$ cat src/rtl/dmem_stall_ctrl.sv
// Data-memory stall controller: freezes the pipeline while a
// multi-cycle load/store runs through an IDLE-WAIT-DONE handshake.
module dmem_stall_ctrl #(
  parameter int DATA_W = 32
) (
  input  logic              clk_i,
  input  logic              rst_i,
  input  logic              EXMEM_MemRead_i,
  input  logic              EXMEM_MemWrite_i,
  input  logic [DATA_W-1:0] EXMEM_Addr_i,
  input  logic [DATA_W-1:0] EXMEM_WData_i,
  output logic              MemStall_o,
  output logic [DATA_W-1:0] RData_o,
  output logic              mem_req_o,
  output logic              mem_we_o,
  output logic [DATA_W-1:0] mem_addr_o,
  output logic [DATA_W-1:0] mem_wdata_o,
  input  logic              mem_ack_i,
  input  logic [DATA_W-1:0] mem_rdata_i,
  output logic [31:0]       StallCnt_o
);

  typedef enum logic [1:0] {
    IDLE,
    WAIT,
    DONE
  } state_t;

  state_t            state_q;
  state_t            state_d;
  logic              stall;
  logic              capture;
  logic              load_rdata;
  logic              access;
  logic              we_q;
  logic [DATA_W-1:0] addr_q;
  logic [DATA_W-1:0] wdata_q;
  logic [DATA_W-1:0] rdata_q;
  logic [31:0]       stall_cnt;

  assign access = EXMEM_MemRead_i | EXMEM_MemWrite_i;

  // State register
  always_ff @(posedge clk_i or posedge rst_i) begin
    if (rst_i) state_q <= IDLE;
    else       state_q <= state_d;
  end

  // Next state, stall and capture/load strobes
  always_comb begin
    state_d    = state_q;
    stall      = 1'b0;
    capture    = 1'b0;
    load_rdata = 1'b0;
    unique case (state_q)
      IDLE: begin
        if (access) begin
          stall   = 1'b1;
          capture = 1'b1;
          state_d = WAIT;
        end
      end
      WAIT: begin
        stall = 1'b1;
        if (mem_ack_i) begin
          load_rdata = ~we_q;
          state_d    = DONE;
        end
      end
      DONE: state_d = IDLE;
      default: state_d = IDLE;
    endcase
  end

  assign MemStall_o = stall & ~rst_i;
  assign mem_req_o  = (state_q == WAIT);

  // Request capture, read-data return and stall counter
  always_ff @(posedge clk_i or posedge rst_i) begin
    if (rst_i) begin
      we_q      <= 1'b0;
      addr_q    <= '0;
      wdata_q   <= '0;
      rdata_q   <= '0;
      stall_cnt <= '0;
    end else begin
      if (capture) begin
        we_q    <= EXMEM_MemWrite_i & ~EXMEM_MemRead_i;
        addr_q  <= EXMEM_Addr_i;
        wdata_q <= EXMEM_WData_i;
      end
      if (load_rdata) rdata_q <= mem_rdata_i;
      if (MemStall_o) stall_cnt <= stall_cnt + 32'd1;
    end
  end

  assign mem_we_o    = we_q;
  assign mem_addr_o  = addr_q;
  assign mem_wdata_o = wdata_q;
  assign RData_o     = rdata_q;
  assign StallCnt_o  = stall_cnt;

endmodule

$ cat config.mk
export PLATFORM = ihp-sg13g2
export DESIGN_NAME = dmem_stall_ctrl
export DESIGN_NICKNAME = d
export VERILOG_FILES = /design/src/rtl/dmem_stall_ctrl.sv
export SDC_FILE = /design/constraint.sdc
export NUM_CORES = 1
export LEC_CHECK = 0
export ABC_AREA = 1
export BUFFER_PORTS_ARGS = -buffer_cell sg13g2_buf_2
export CORE_MARGIN = 22
export CORE_UTILIZATION = 45
export CTS_BUF_LIST = sg13g2_buf_4
export DETAILED_ROUTE_END_ITERATION = 12
export GPL_TIMING_DRIVEN = 0
export PLACE_DENSITY = 0.88
export SLEW_MARGIN = 10
export SYNTH_ARGS = -nofsm -noshare
export SYNTH_HDL_FRONTEND = slang
export SYNTH_SLANG_ARGS = --single-unit
export TNS_END_PERCENT = 20
$ cat constraint.sdc
create_clock -name clk_i -period 3.36 [get_ports clk_i]
set_input_delay 0.168 -clock clk_i [delete_from_list [all_inputs] [get_ports clk_i]]
set_output_delay 0.168 -clock clk_i [all_outputs]
set_load 0.01 [all_outputs]
# Word level (Yosys, flattened, before mapping)
# Cells that the tools add are included.
[op_classes]
n_eq_ne = 3
bitwise_logic = 6
magnitude_cmp = 0
div_mod_pow = 0
n_shift = 0
addsub = 1
n_reduce_logical = 2
n_mul = 0
n_mux = 8
[ops]
columns = ["cell", "count"]
rows = [
  ["32-bit by 1-bit adder with 32-bit output, second input constant", 1],
  ["1-bit 2-to-1 mux", 4],
  ["2-bit 2-to-1 mux", 2],
  ["2-bit case mux with 2 select lines", 1],
  ["1-bit inverter", 3],
  ["1-bit AND", 2],
  ["2-bit by 1-bit == test with 1-bit output, second input constant", 1],
  ["2-bit logical NOT", 1],
  ["2-bit by 1-bit != test with 1-bit output, second input constant", 1],
  ["2-bit != test, second input constant", 1],
  ["1-bit case mux with 2 select lines", 1],
  ["2-bit AND reduction", 1],
  ["1-bit bitwise OR", 1],
]
[word_totals]
latch_bits = 0
mem_bits_rw = 0
romBits = 0
mem_count = 0
reg_bits = 131

# Logic depth before layout (Yosys ltp)
# Gate-level depths: netlist (run 1).
[depth]
ltp_word = 4
ltp_mapped = 10
mapped_depth_nobuf = 10

# Worst setup path after synthesis (run 1)
# No wires, ideal clock.
[synth_path]
path_kind = "input port to flip-flop"
from = "in rst_i"
to = "reg stall_cnt[31], in the netlist StallCnt_o[31]"
required_ps = 3239
stages = 8
setup_ps = 121
arrival_ps = 3232
slack_ps = 7
n_path_buf = 0
path_cell_list = "inv_1 > nand2_2 > inv_4 > nand3_1 > nor3_2 > nand4_1 > nor3_2 > nor2_1"
[synth_via]
elab_chain_cells = 2
[synth_rtl]
columns = ["element", "line", "rtl"]
rows = [
  ["from (decl)", "7", "input logic rst_i,"],
  ["1-bit inverter", "75", "assign MemStall_o = stall & ~rst_i;"],
  ["1-bit AND", "75", ""],
  ["net MemStall_o", "12", "output logic MemStall_o,"],
  ["to (signal assigned)", "93", "if (MemStall_o) stall_cnt <= stall_cnt + 32'd1;"],
  ["to (decl)", "39", "logic [31:0] stall_cnt;"],
]
# The timed path passes the listed nets, and every way through them passes these cells.
# A chain may end at the register's enable or synchronous reset.

# Worst setup path in the final report (run 1)
[layout_path]
from = "reg stall_cnt[5], in the netlist StallCnt_o[5]"
to = "reg stall_cnt[31], in the netlist StallCnt_o[31]"
[layout_via]
elab_chain_cells = 1
[layout_rtl]
columns = ["element", "line"]
rows = [
  ["32-bit by 1-bit adder with 32-bit output", "93"],
]
# No other way between the ends.

==> results_dict.tcl, run 1 <==
set metrics [dict create \
    final_nets 881 \
    fin_skew_ps 11.5 \
    synth_cell_type_count 22 \
    cp_max_fo 4 \
    path_clk_slew_ps 40 \
    use_metal3_pct 14.7 \
    synthXorXnorAreaFrac_pct 2.77 \
    max_freq_mhz 666 \
    worst_pin_slew_ps 254 \
    diodes 0 \
    timing.final.max_slew_violations 0 \
    mappedNetlistArea_um2 9420 \
    synth_comb_area_leader "multiplexers" \
    power_uw 5700 \
    wl_per_cell_um 33.5 \
    grt_usage_pct 9.78 \
    hp-class "input port to flop" \
    clock-root-buffer "buf_4" \
    syn_area_per_cell_um2 25.7 \
    fanout_violations 1 \
    insertion_delay_ps 380 \
    use_metal4_pct 0.302 \
    synth_warnings 1 \
    num-fill-cells 846 \
    cp_data_required_time_ps 3620 \
    io_pins 232 \
    synthSimpleGateAreaFrac_pct 6.47 \
    io_buffer_count 231 \
    dr.pass1.iters 4 \
    dp_hpwl_um 18200 \
    slowest_delay_ps 260 \
    maxCapViolations 0 \
    core_um2 20800 \
    dpl-instance-area_um2 11800 \
    use_metal2_pct 25.5 \
    relSlewSlack_pct 89.9 \
    tapCellCount 0 \
    violations "max-fanout violations" \
    leakagePower_uw 0.560 \
    grt_pass1_vias 4806 \
    worst_path_most_repeated_cell "nor3_2" \
    status "finished with violations" \
    crit_path_top_delay_cell "nand4_1" \
    routabilityCongestion 0.622 \
    yosys_register_bits 131 \
    stdcell_area_um2 14100 \
    cp_top_family "simple AND/OR/NAND/NOR gates" \
    synthMuxAreaShare_pct 18.5 \
    ir_drop_uv 4610 \
    h-tree-depth 5 \
    min_period_ps 1500 \
    end_kind "flop" \
    vias_per_cell 5.56 \
    antenna_found_initial 0 \
    row_count 38 \
    initial_core_util_pct 45.4 \
    cts-resized-gates 0 \
    critPathBufInv 0 \
    synth_fp_nets 467 \
    hold_viol 0 \
    path_cells "nand2_1, nor2b_2, nand2_2, nor2_2, nand3_1, nor3_2, nand4_1, nor3_2, nor2_1" \
    p_per_area_nw_per_um2 404 \
    grt-ovfl-total 0 \
    area_delta_synth_final_pct 49.7 \
    synthCells 366 \
    cts_tree "done" \
    ant_nets 0 \
    cts-buffers-inserted 49 \
    cp-start-kind "flop" \
    grt_pass1_wl_um 38400 \
    drtIter0Drc 222 \
    grt_max_degree 17 \
    die_y_um 189 \
    setup_viol 0 \
    top_usage_layer "Metal2" \
    finalSetupTns_ps 0 \
    vias 4341 \
    cts_sinks 131 \
    drive_above_1_share_pct 38.0 \
    dieArea_um2 35600 \
    cts_buffer_depth 3 \
    synth-compound-area-share_pct 1.60 \
    route.detailed.drc 0 \
    rsz0062_at_grt "false" \
    die_x_um 189 \
    period_share_pct 44.7 \
    crit_type "flop to flop" \
    synth-seq-area-share_pct 68.1 \
    routed_wl_um 26100 \
    arrival_ps 1760 \
]
[sequential cells by signal, summed over array words and instances (netlist names)]
name         flops
RData_o         32
StallCnt_o      32
mem_addr_o      32
mem_wdata_o     32
state_q          2
mem_we_o         1
[through the flow]
step                      std cells  hold WS [ps]  setup WS [ps]  utilization, %
after floorplan                 366           249           7.34               -
after global placement          597           281           -890            55.5
after detailed placement        630           287           1590            56.6
after CTS                       781           160           1850            67.9
after global routing            781           165           1690            67.9
final                           781           181           1860            67.9
[metal layers]
layer	share of wire, %	wire (µm)
Metal3	42	11000
Metal5	0	0
Metal2	56	14600
Metal4	2.1	550
[tightest hold or removal path, delay by kind of cell]
kind	cells	cell delay, ps
xor gates and xnor gates	1	70
AOI/OAI and AO/OA	1	80
and+or+nand+nor	2	150
buffers and inverters	1	70
[synthesized netlist by cell type]
cell type	number	area (µm²)
nand2_1	11	79.8
nand2_2	6	65.3
buf_1	10	72.6
nor3_1	7	63.5
a21oi_1	13	118
nor2_2	3	32.7
nor2b_2	1	12.7
nor3_2	4	65.3
nand4_1	1	10.9
nand2b_1	3	27.2
nor2b_1	11	99.8
xor2_1	6	87.1
dfrbpq_1	131	6420
a21oi_2	1	14.5
nand3_1	8	72.6
xnor2_1	12	174
inv_4	1	10.9
inv_1	27	147
o21ai_1	2	18.1
nor2_1	11	79.8
inv_2	1	7.26
mux2_1	96	1740
[cell families after synthesis]
kind of cell / Yosys count
buf+inv: 39
flops: 131
compound gates: 16
simple gates: 66
mux: 96
xor+xnor: 18
[report_power, final]
part,total (µW),internal (µW),switching [µW]
registers,3200,2960,244
logic,1560,887,670
clock network,939,533,405
[worst paths after layout]
| kind | from | endpoint | slack [ps] | cells after the start |
|---|---|---|---|---|
| setup / recovery | StallCnt_o[5] | StallCnt_o[31] | 1860 | 9 |
| hold / removal | EXMEM_MemWrite_i | StallCnt_o[0] | 180 | 5 |
| setup reg to reg | StallCnt_o[5] | StallCnt_o[31] | 1860 | 9 |
| hold reg to reg | StallCnt_o[12] | StallCnt_o[12] | 290 | 1 |
| max in group asynchronous | rst_i | RData_o[30] | 2440 | 6 |
| min in group asynchronous | rst_i | mem_wdata_o[4] | 320 | 4 |
[placed cells by master, fill, tap and decap left out, drive strengths merged]
| cell type | count |
|---|---|
| a21oi | 14 |
| buf | 323 |
| dfrbpq | 131 |
| dlygate4sd3 | 99 |
| inv | 32 |
| mux2 | 96 |
| nand2 | 17 |
| nand2b | 3 |
| nand3 | 8 |
| nand4 | 1 |
| nor2 | 14 |
| nor2b | 12 |
| nor3 | 11 |
| o21ai | 2 |
| xnor2 | 12 |
| xor2 | 6 |
[what timing repair did]
| action | 4_1_cts | 5_1_grt |
|---|---|---|
| endpoints found under the hold margin | 99 | 0 |
| setup buffers | 0 | 0 |
| hold buffers | 99 | 0 |
[final cells by class]
| class | instances | area (µm²) | share of cell area, % |
|---|---|---|---|
| timing repair buffer | 363 | 3950 | 28.0 |
| clock buffer | 49 | 711 | 5.05 |
| buffer | 10 | 72.6 | 0.515 |
| inverter | 29 | 165 | 1.17 |
| sequential | 131 | 6420 | 45.5 |
| multi-input combinational | 196 | 2760 | 19.6 |
| clock inverter | 3 | 16.3 | 0.116 |
(Power assumes the default switching activity.)
==> run 2, diff against run 1 <==
==> constraint.sdc (replaced) <==
create_clock -name clk_i -period 1.3 [get_ports clk_i]
set_input_delay 0.065 -clock clk_i [delete_from_list [all_inputs] [get_ports clk_i]]
set_output_delay 0.065 -clock clk_i [all_outputs]
set_load 0.01 [all_outputs]
==> run 2 against run 1 <==
Compared with the run above:
- total power rose to 2.6 times the previous value
- clock power increased to 2.6 times the previous value
- utilization up 1.8 points
- non-clock buffer count grew 32
- sequential cell count did not move
- combinational power grew to 2.7 times the previous value
- first-iteration DRC count is 0.45% higher
- cell count rose by 4.1%
- the flow finishes with violations (max-fanout violations, negative setup slack)
- critical path depth is 1 higher
- highest routed layer is now Metal5
- die area unchanged
- sequential share of layout area is 1.0 points lower
==> results_dict.tcl, run 2 (synthesis results as in run 1) <==
set metrics [dict create \
    grt-ovfl-total 0 \
    grt_pass1_vias 4688 \
    insertion_delay_ps 380 \
    final_nets 913 \
    mostFrequentLayoutCell "buf_2" \
    fanout_violations 1 \
    worst_pin_slew_ps 259 \
    worst_path_most_repeated_cell "nor2_2" \
    cts_buffer_depth 3 \
    switchingPower_uw 3440 \
    wl_per_cell_um 32.2 \
    routed_wl_um 26200 \
    end_kind "flop" \
    grt_max_degree 17 \
    vias_per_cell 5.42 \
    crit_type "flop to flop" \
    grt_usage_pct 9.54 \
    cts_tree "done" \
    cts_sinks 131 \
    setup_ws_ps -77.8 \
    status "finished with violations" \
    period_share_pct 106 \
    diodes 0 \
    rsz0062_at_grt "true" \
    rrSetupSlack_ps -80 \
    num-fill-cells 842 \
    drive_above_1_share_pct 40.8 \
    final_cells 813 \
    relSlewSlack_pct 89.7 \
    power_frac_comb_pct 27.9 \
    io_pins 232 \
    dieArea_um2 35600 \
    core_um2 20800 \
    rr_endpoint "StallCnt_o[31]" \
    initial_core_util_pct 45.4 \
    hold_path_depth 3 \
    die_y_um 189 \
    dp_hpwl_um 18100 \
    io_buffer_count 231 \
    die_x_um 189 \
    dp_slack_ps -369 \
    tapCellCount 0 \
    min_period_ps 1380 \
    routabilityCongestion 0.625 \
    h-tree-depth 5 \
    pwr-share-clk_pct 16.3 \
    arrival_ps 1630 \
    leakagePower_uw 0.539 \
    timing.final.max_slew_violations 0 \
    r2r_cells 10 \
    p_seq_share_pct 55.8 \
    violations "max-fanout violations, negative setup slack" \
    cp-start-kind "flop" \
    power_uw 14800 \
    critPathBufInv 0 \
    grt_pass1_wl_um 37400 \
    maxCapViolations 0 \
    fin_skew_ps 14.8 \
    cp_data_required_time_ps 1550 \
    r2r-start "StallCnt_o[9]" \
    max_freq_mhz 726 \
    area_delta_synth_final_pct 53.6 \
    crit_path_top_delay_cell "dfrbpq_2" \
    clock-root-buffer "buf_4" \
    cp_top_family "simple AND/OR/NAND/NOR gates" \
    hold_viol 0 \
    cp_max_fo 4 \
    vias 4410 \
    dr.pass1.iters 4 \
    holdCritStartpoint "mem_ack_i" \
    mostFrequentLayoutCells "buf_2, dfrbpq_1, dlygate4sd3_1" \
    ir_drop_uv 8030 \
    switching_share_pct 23.2 \
    route.detailed.drc 0 \
    hp-class "input port to flop" \
    drtIter0Drc 223 \
    path_cells "nand2_2, nor2_2, nand2b_1, nor2_2, nand3_1, nor3_2, nand3_1, nor3_1, nor2b_1, nor2_2" \
    antenna_found_initial 0 \
    path_clk_slew_ps 40 \
    p_per_area_nw_per_um2 1030 \
    ant_nets 0 \
    dp.cells 631 \
    setup_viol 5 \
    p_int_uw 11400 \
    hold-path-endpoint "state_q[0]" \
    row_count 38 \
    cts-buffers-inserted 49 \
    slowest_delay_ps 210 \
    crit_cells 10 \
]
[run 2: worst max-delay path by stage]
stage	startpoint	endpoint	slack, ps
global placement	rst_i	StallCnt_o[31]	-240
detailed placement	rst_i	StallCnt_o[31]	-370
CTS	StallCnt_o[1]	StallCnt_o[31]	-30
finish	StallCnt_o[9]	StallCnt_o[31]	-80
global route	StallCnt_o[9]	StallCnt_o[31]	-160
floorplan	StallCnt_o[0]	StallCnt_o[31]	60
[run 2: worst reg2reg max path, delay by kind of cell, from the launching register on]
kind / cells / stage delay, ps
simple gates: 10 / 1060
flops: 1 / 210
[run 2: repair_timing]
action,in CTS,in global routing
setup buffers,4,27
resized for setup,7,28
hold buffers,99,0
pin swaps,3,14
gates cloned,0,0
setup endpoints to repair,39,70
hold endpoints to repair,99,0
[run 2: per-stage QoR]
stage	hold slack, ps	utilization [%]	TNS, ps	instance area, µm²
after floorplan	146	-	0	9450
after global placement	213	55.6	-1530	11500
after detailed placement	219	56.8	-8890	11800
after CTS	204	68.3	-42.3	14200
after global routing	199	69.7	-979	14500
final	224	69.7	-156	14500
[run 2: cell type report]
| class | count | area, µm² | area share, % |
|---|---|---|---|
| clock inverter | 3 | 16.3 | 0.113 |
| buffer | 10 | 72.6 | 0.502 |
| multi-input combinational | 196 | 2810 | 19.4 |
| sequential | 131 | 6440 | 44.5 |
| inverter | 29 | 196 | 1.35 |
| timing repair buffer | 395 | 4230 | 29.2 |
| clock buffer | 49 | 711 | 4.92 |
[run 2: power by group through the flow]
| stage | sequential (µW) | combinational [µW] | clock (µW) |
|---|---|---|---|
| after CTS | 8260 | 4000 | 2440 |
| after floorplan | 8480 | 1620 | 0 |
| after global placement | 8210 | 3620 | 0 |
| after detailed placement | 8290 | 3790 | 0 |
| after global routing | 8410 | 4410 | 2640 |
| final | 8290 | 4140 | 2420 |
[run 2: layer usage]
metal	up-vias	routed length [µm]	part of all wire (%)	track usage, %
Metal1	2237	-	-	-
Metal2	2052	14900	57	25.4
Metal3	117	10400	40	13.9
Metal4	4	749	2.9	0.239
Metal5	-	55	0.21	0
==> run 3, diff against run 2 <==
--- a/config.mk
+++ b/config.mk
@@ -13,6 +13,7 @@
 export DETAILED_ROUTE_END_ITERATION = 12
 export GPL_TIMING_DRIVEN = 0
 export PLACE_DENSITY = 0.88
+export RECOVER_POWER = 100
 export SLEW_MARGIN = 10
 export SYNTH_ARGS = -nofsm -noshare
 export SYNTH_HDL_FRONTEND = slang
==> constraint.sdc (replaced) <==
create_clock -name clk_i -period 1.3 [get_ports clk_i]
set_input_delay 0.26 -clock clk_i [delete_from_list [all_inputs] [get_ports clk_i]]
set_output_delay 0.26 -clock clk_i [all_outputs]
set_load 0.01 [all_outputs]
==> run 3 against run 2 <==
Compared with the run above:
- non-clock buffer count fell by 100
- largest power group unchanged
- largest cell class unchanged
- the flow still finishes with violations (max-fanout violations, negative setup slack)
- die area unchanged
- sequential power fell by 0.8%
==> results_dict.tcl, run 3 (synthesis results as in run 1) <==
set metrics [dict create \
    diodes 0 \
    h-tree-depth 5 \
    rsz0062_at_grt "true" \
    row_count 38 \
    setup_ws_ps -6.58 \
    dp_hpwl_um 18000 \
    end_kind "flop" \
    mostFrequentLayoutCell "buf_2" \
    drtIter0Drc 182 \
    violations "max-fanout violations, negative setup slack" \
    fanout_violations 1 \
    cts-buffers-inserted 49 \
    hold_viol 0 \
    routabilityCongestion 0.621 \
    max_freq_mhz 765 \
    io_buffer_count 231 \
    multiInputGateArea_um2 2820 \
    ir_drop_uv 11500 \
    dr.pass1.iters 4 \
    hp-class "input port to flop" \
    grt_pass1_wl_um 33100 \
    p_per_area_nw_per_um2 1130 \
    route.detailed.drc 0 \
    cp_data_required_time_ps 1540 \
    cp_max_fo 4 \
    arrival_ps 1550 \
    routed_wl_um 22400 \
    worst_pin_slew_ps 249 \
    crit_type "flop to flop" \
    cts_tree "done" \
    initial_core_util_pct 45.4 \
    num-fill-cells 950 \
    die_y_um 189 \
    relSlewSlack_pct 90.1 \
    die_x_um 189 \
    drive_above_1_share_pct 46.8 \
    path_clk_slew_ps 40 \
    status "finished with violations" \
    vias 3915 \
    timing.final.max_slew_violations 0 \
    wl_per_cell_um 31.4 \
    power_uw 14500 \
    ant_nets 0 \
    leakagePower_uw 0.604 \
    cts_sinks 131 \
    crit_path_top_delay_cell "dfrbpq_2" \
    fin_skew_ps 10.5 \
    slowest_delay_ps 200 \
    core_um2 20800 \
    antenna_found_initial 0 \
    cp-start-kind "flop" \
    grt_max_degree 17 \
    io_pins 232 \
    tapCellCount 0 \
    cts_buffer_depth 3 \
    dieArea_um2 35600 \
    grt-ovfl-total 0 \
    hold_slack_ps 54.9 \
    area_delta_synth_final_pct 36.2 \
    period_share_pct 101 \
    insertion_delay_ps 370 \
    min_period_ps 1310 \
    grt_usage_pct 8.28 \
    clock-root-buffer "buf_4" \
    path_cells "nand2_2, nor2_1, nand2b_1, nor2_2, nand3_1, buf_4, nor3_2, nand3_1, nor3_1, nor2b_1, nor2_1" \
    grt_pass1_vias 4277 \
    mostFrequentLayoutCells "buf_2, dfrbpq_1, mux2_1" \
    setup_viol 1 \
    final_nets 813 \
    ff_latch_area_um2 6440 \
    vias_per_cell 5.49 \
    maxCapViolations 0 \
]
[run 3: changes by cell type in the layout (fill, tap and decap cells not counted), sizes merged]
cell,delta
dlygate4sd3,-99
buf,-1
[run 3: repair_timing]
item                                    in CTS  in global routing
setup buffers                               15                 17
hold buffers                                 0                  0
gates resized for setup                     21                 18
endpoints found under the setup margin      50                 65
hold endpoints to repair                     0                  0
pin swaps                                    9                 16
[run 3: through the flow]
stage	cell area (µm²)	setup WS [ps]	utilization [%]	setup TNS, ps	instances
2_1_floorplan	9450	-38.4	-	-66.7	366
3_3_place_gp	11500	-445	55.6	-8330	597
3_5_place_dp	11800	-783	56.8	-26280	631
4_1_cts	12700	-13.8	61.1	-16.2	696
5_1_grt	12800	-88.7	61.8	-355	713
6_report	12800	-6.58	61.8	-6.58	713
[run 3: area by class of cell]
class                           count  area share [%]
Buffer                             10           0.566
Clock buffer                       49            5.54
Clock inverter                      3           0.127
Inverter                           29            1.30
Multi-Input combinational cell    196            22.0
Sequential cell                   131            50.2
Timing Repair Buffer              295            20.3
[run 3: layer usage]
metal,GRT usage (%),vias up,wire length [µm]
Metal4,0.0126,2,283
Metal1,-,2037,-
Metal2,20.2,1833,11800
Metal5,0,-,7
Metal3,13.6,43,10300
[run 3: critical path, delay by kind of cell, from the launching register on]
| family | cells | cell delay [ps] |
|---|---|---|
| and+or+nand+nor | 10 | 880 |
| DFF | 1 | 200 |
| buffers and inverters | 1 | 100 |
[run 3: worst paths after layout]
check                               start             end  slack (ps)  cells after the start
hold reg to reg            StallCnt_o[22]  StallCnt_o[22]         290                      1
max in group asynchronous           rst_i  mem_addr_o[21]         400                      5
min in group asynchronous           rst_i   StallCnt_o[8]         390                      3
setup reg to reg            StallCnt_o[7]  StallCnt_o[31]          -7                     11
hold / removal                  mem_ack_i      state_q[0]          50                      2
setup / recovery            StallCnt_o[7]  StallCnt_o[31]          -7                     11
[run 3: report_power, final]
group          internal [µW]  switching (µW)
registers               7660             560
logic                   2190            1650
clock network           1380            1030
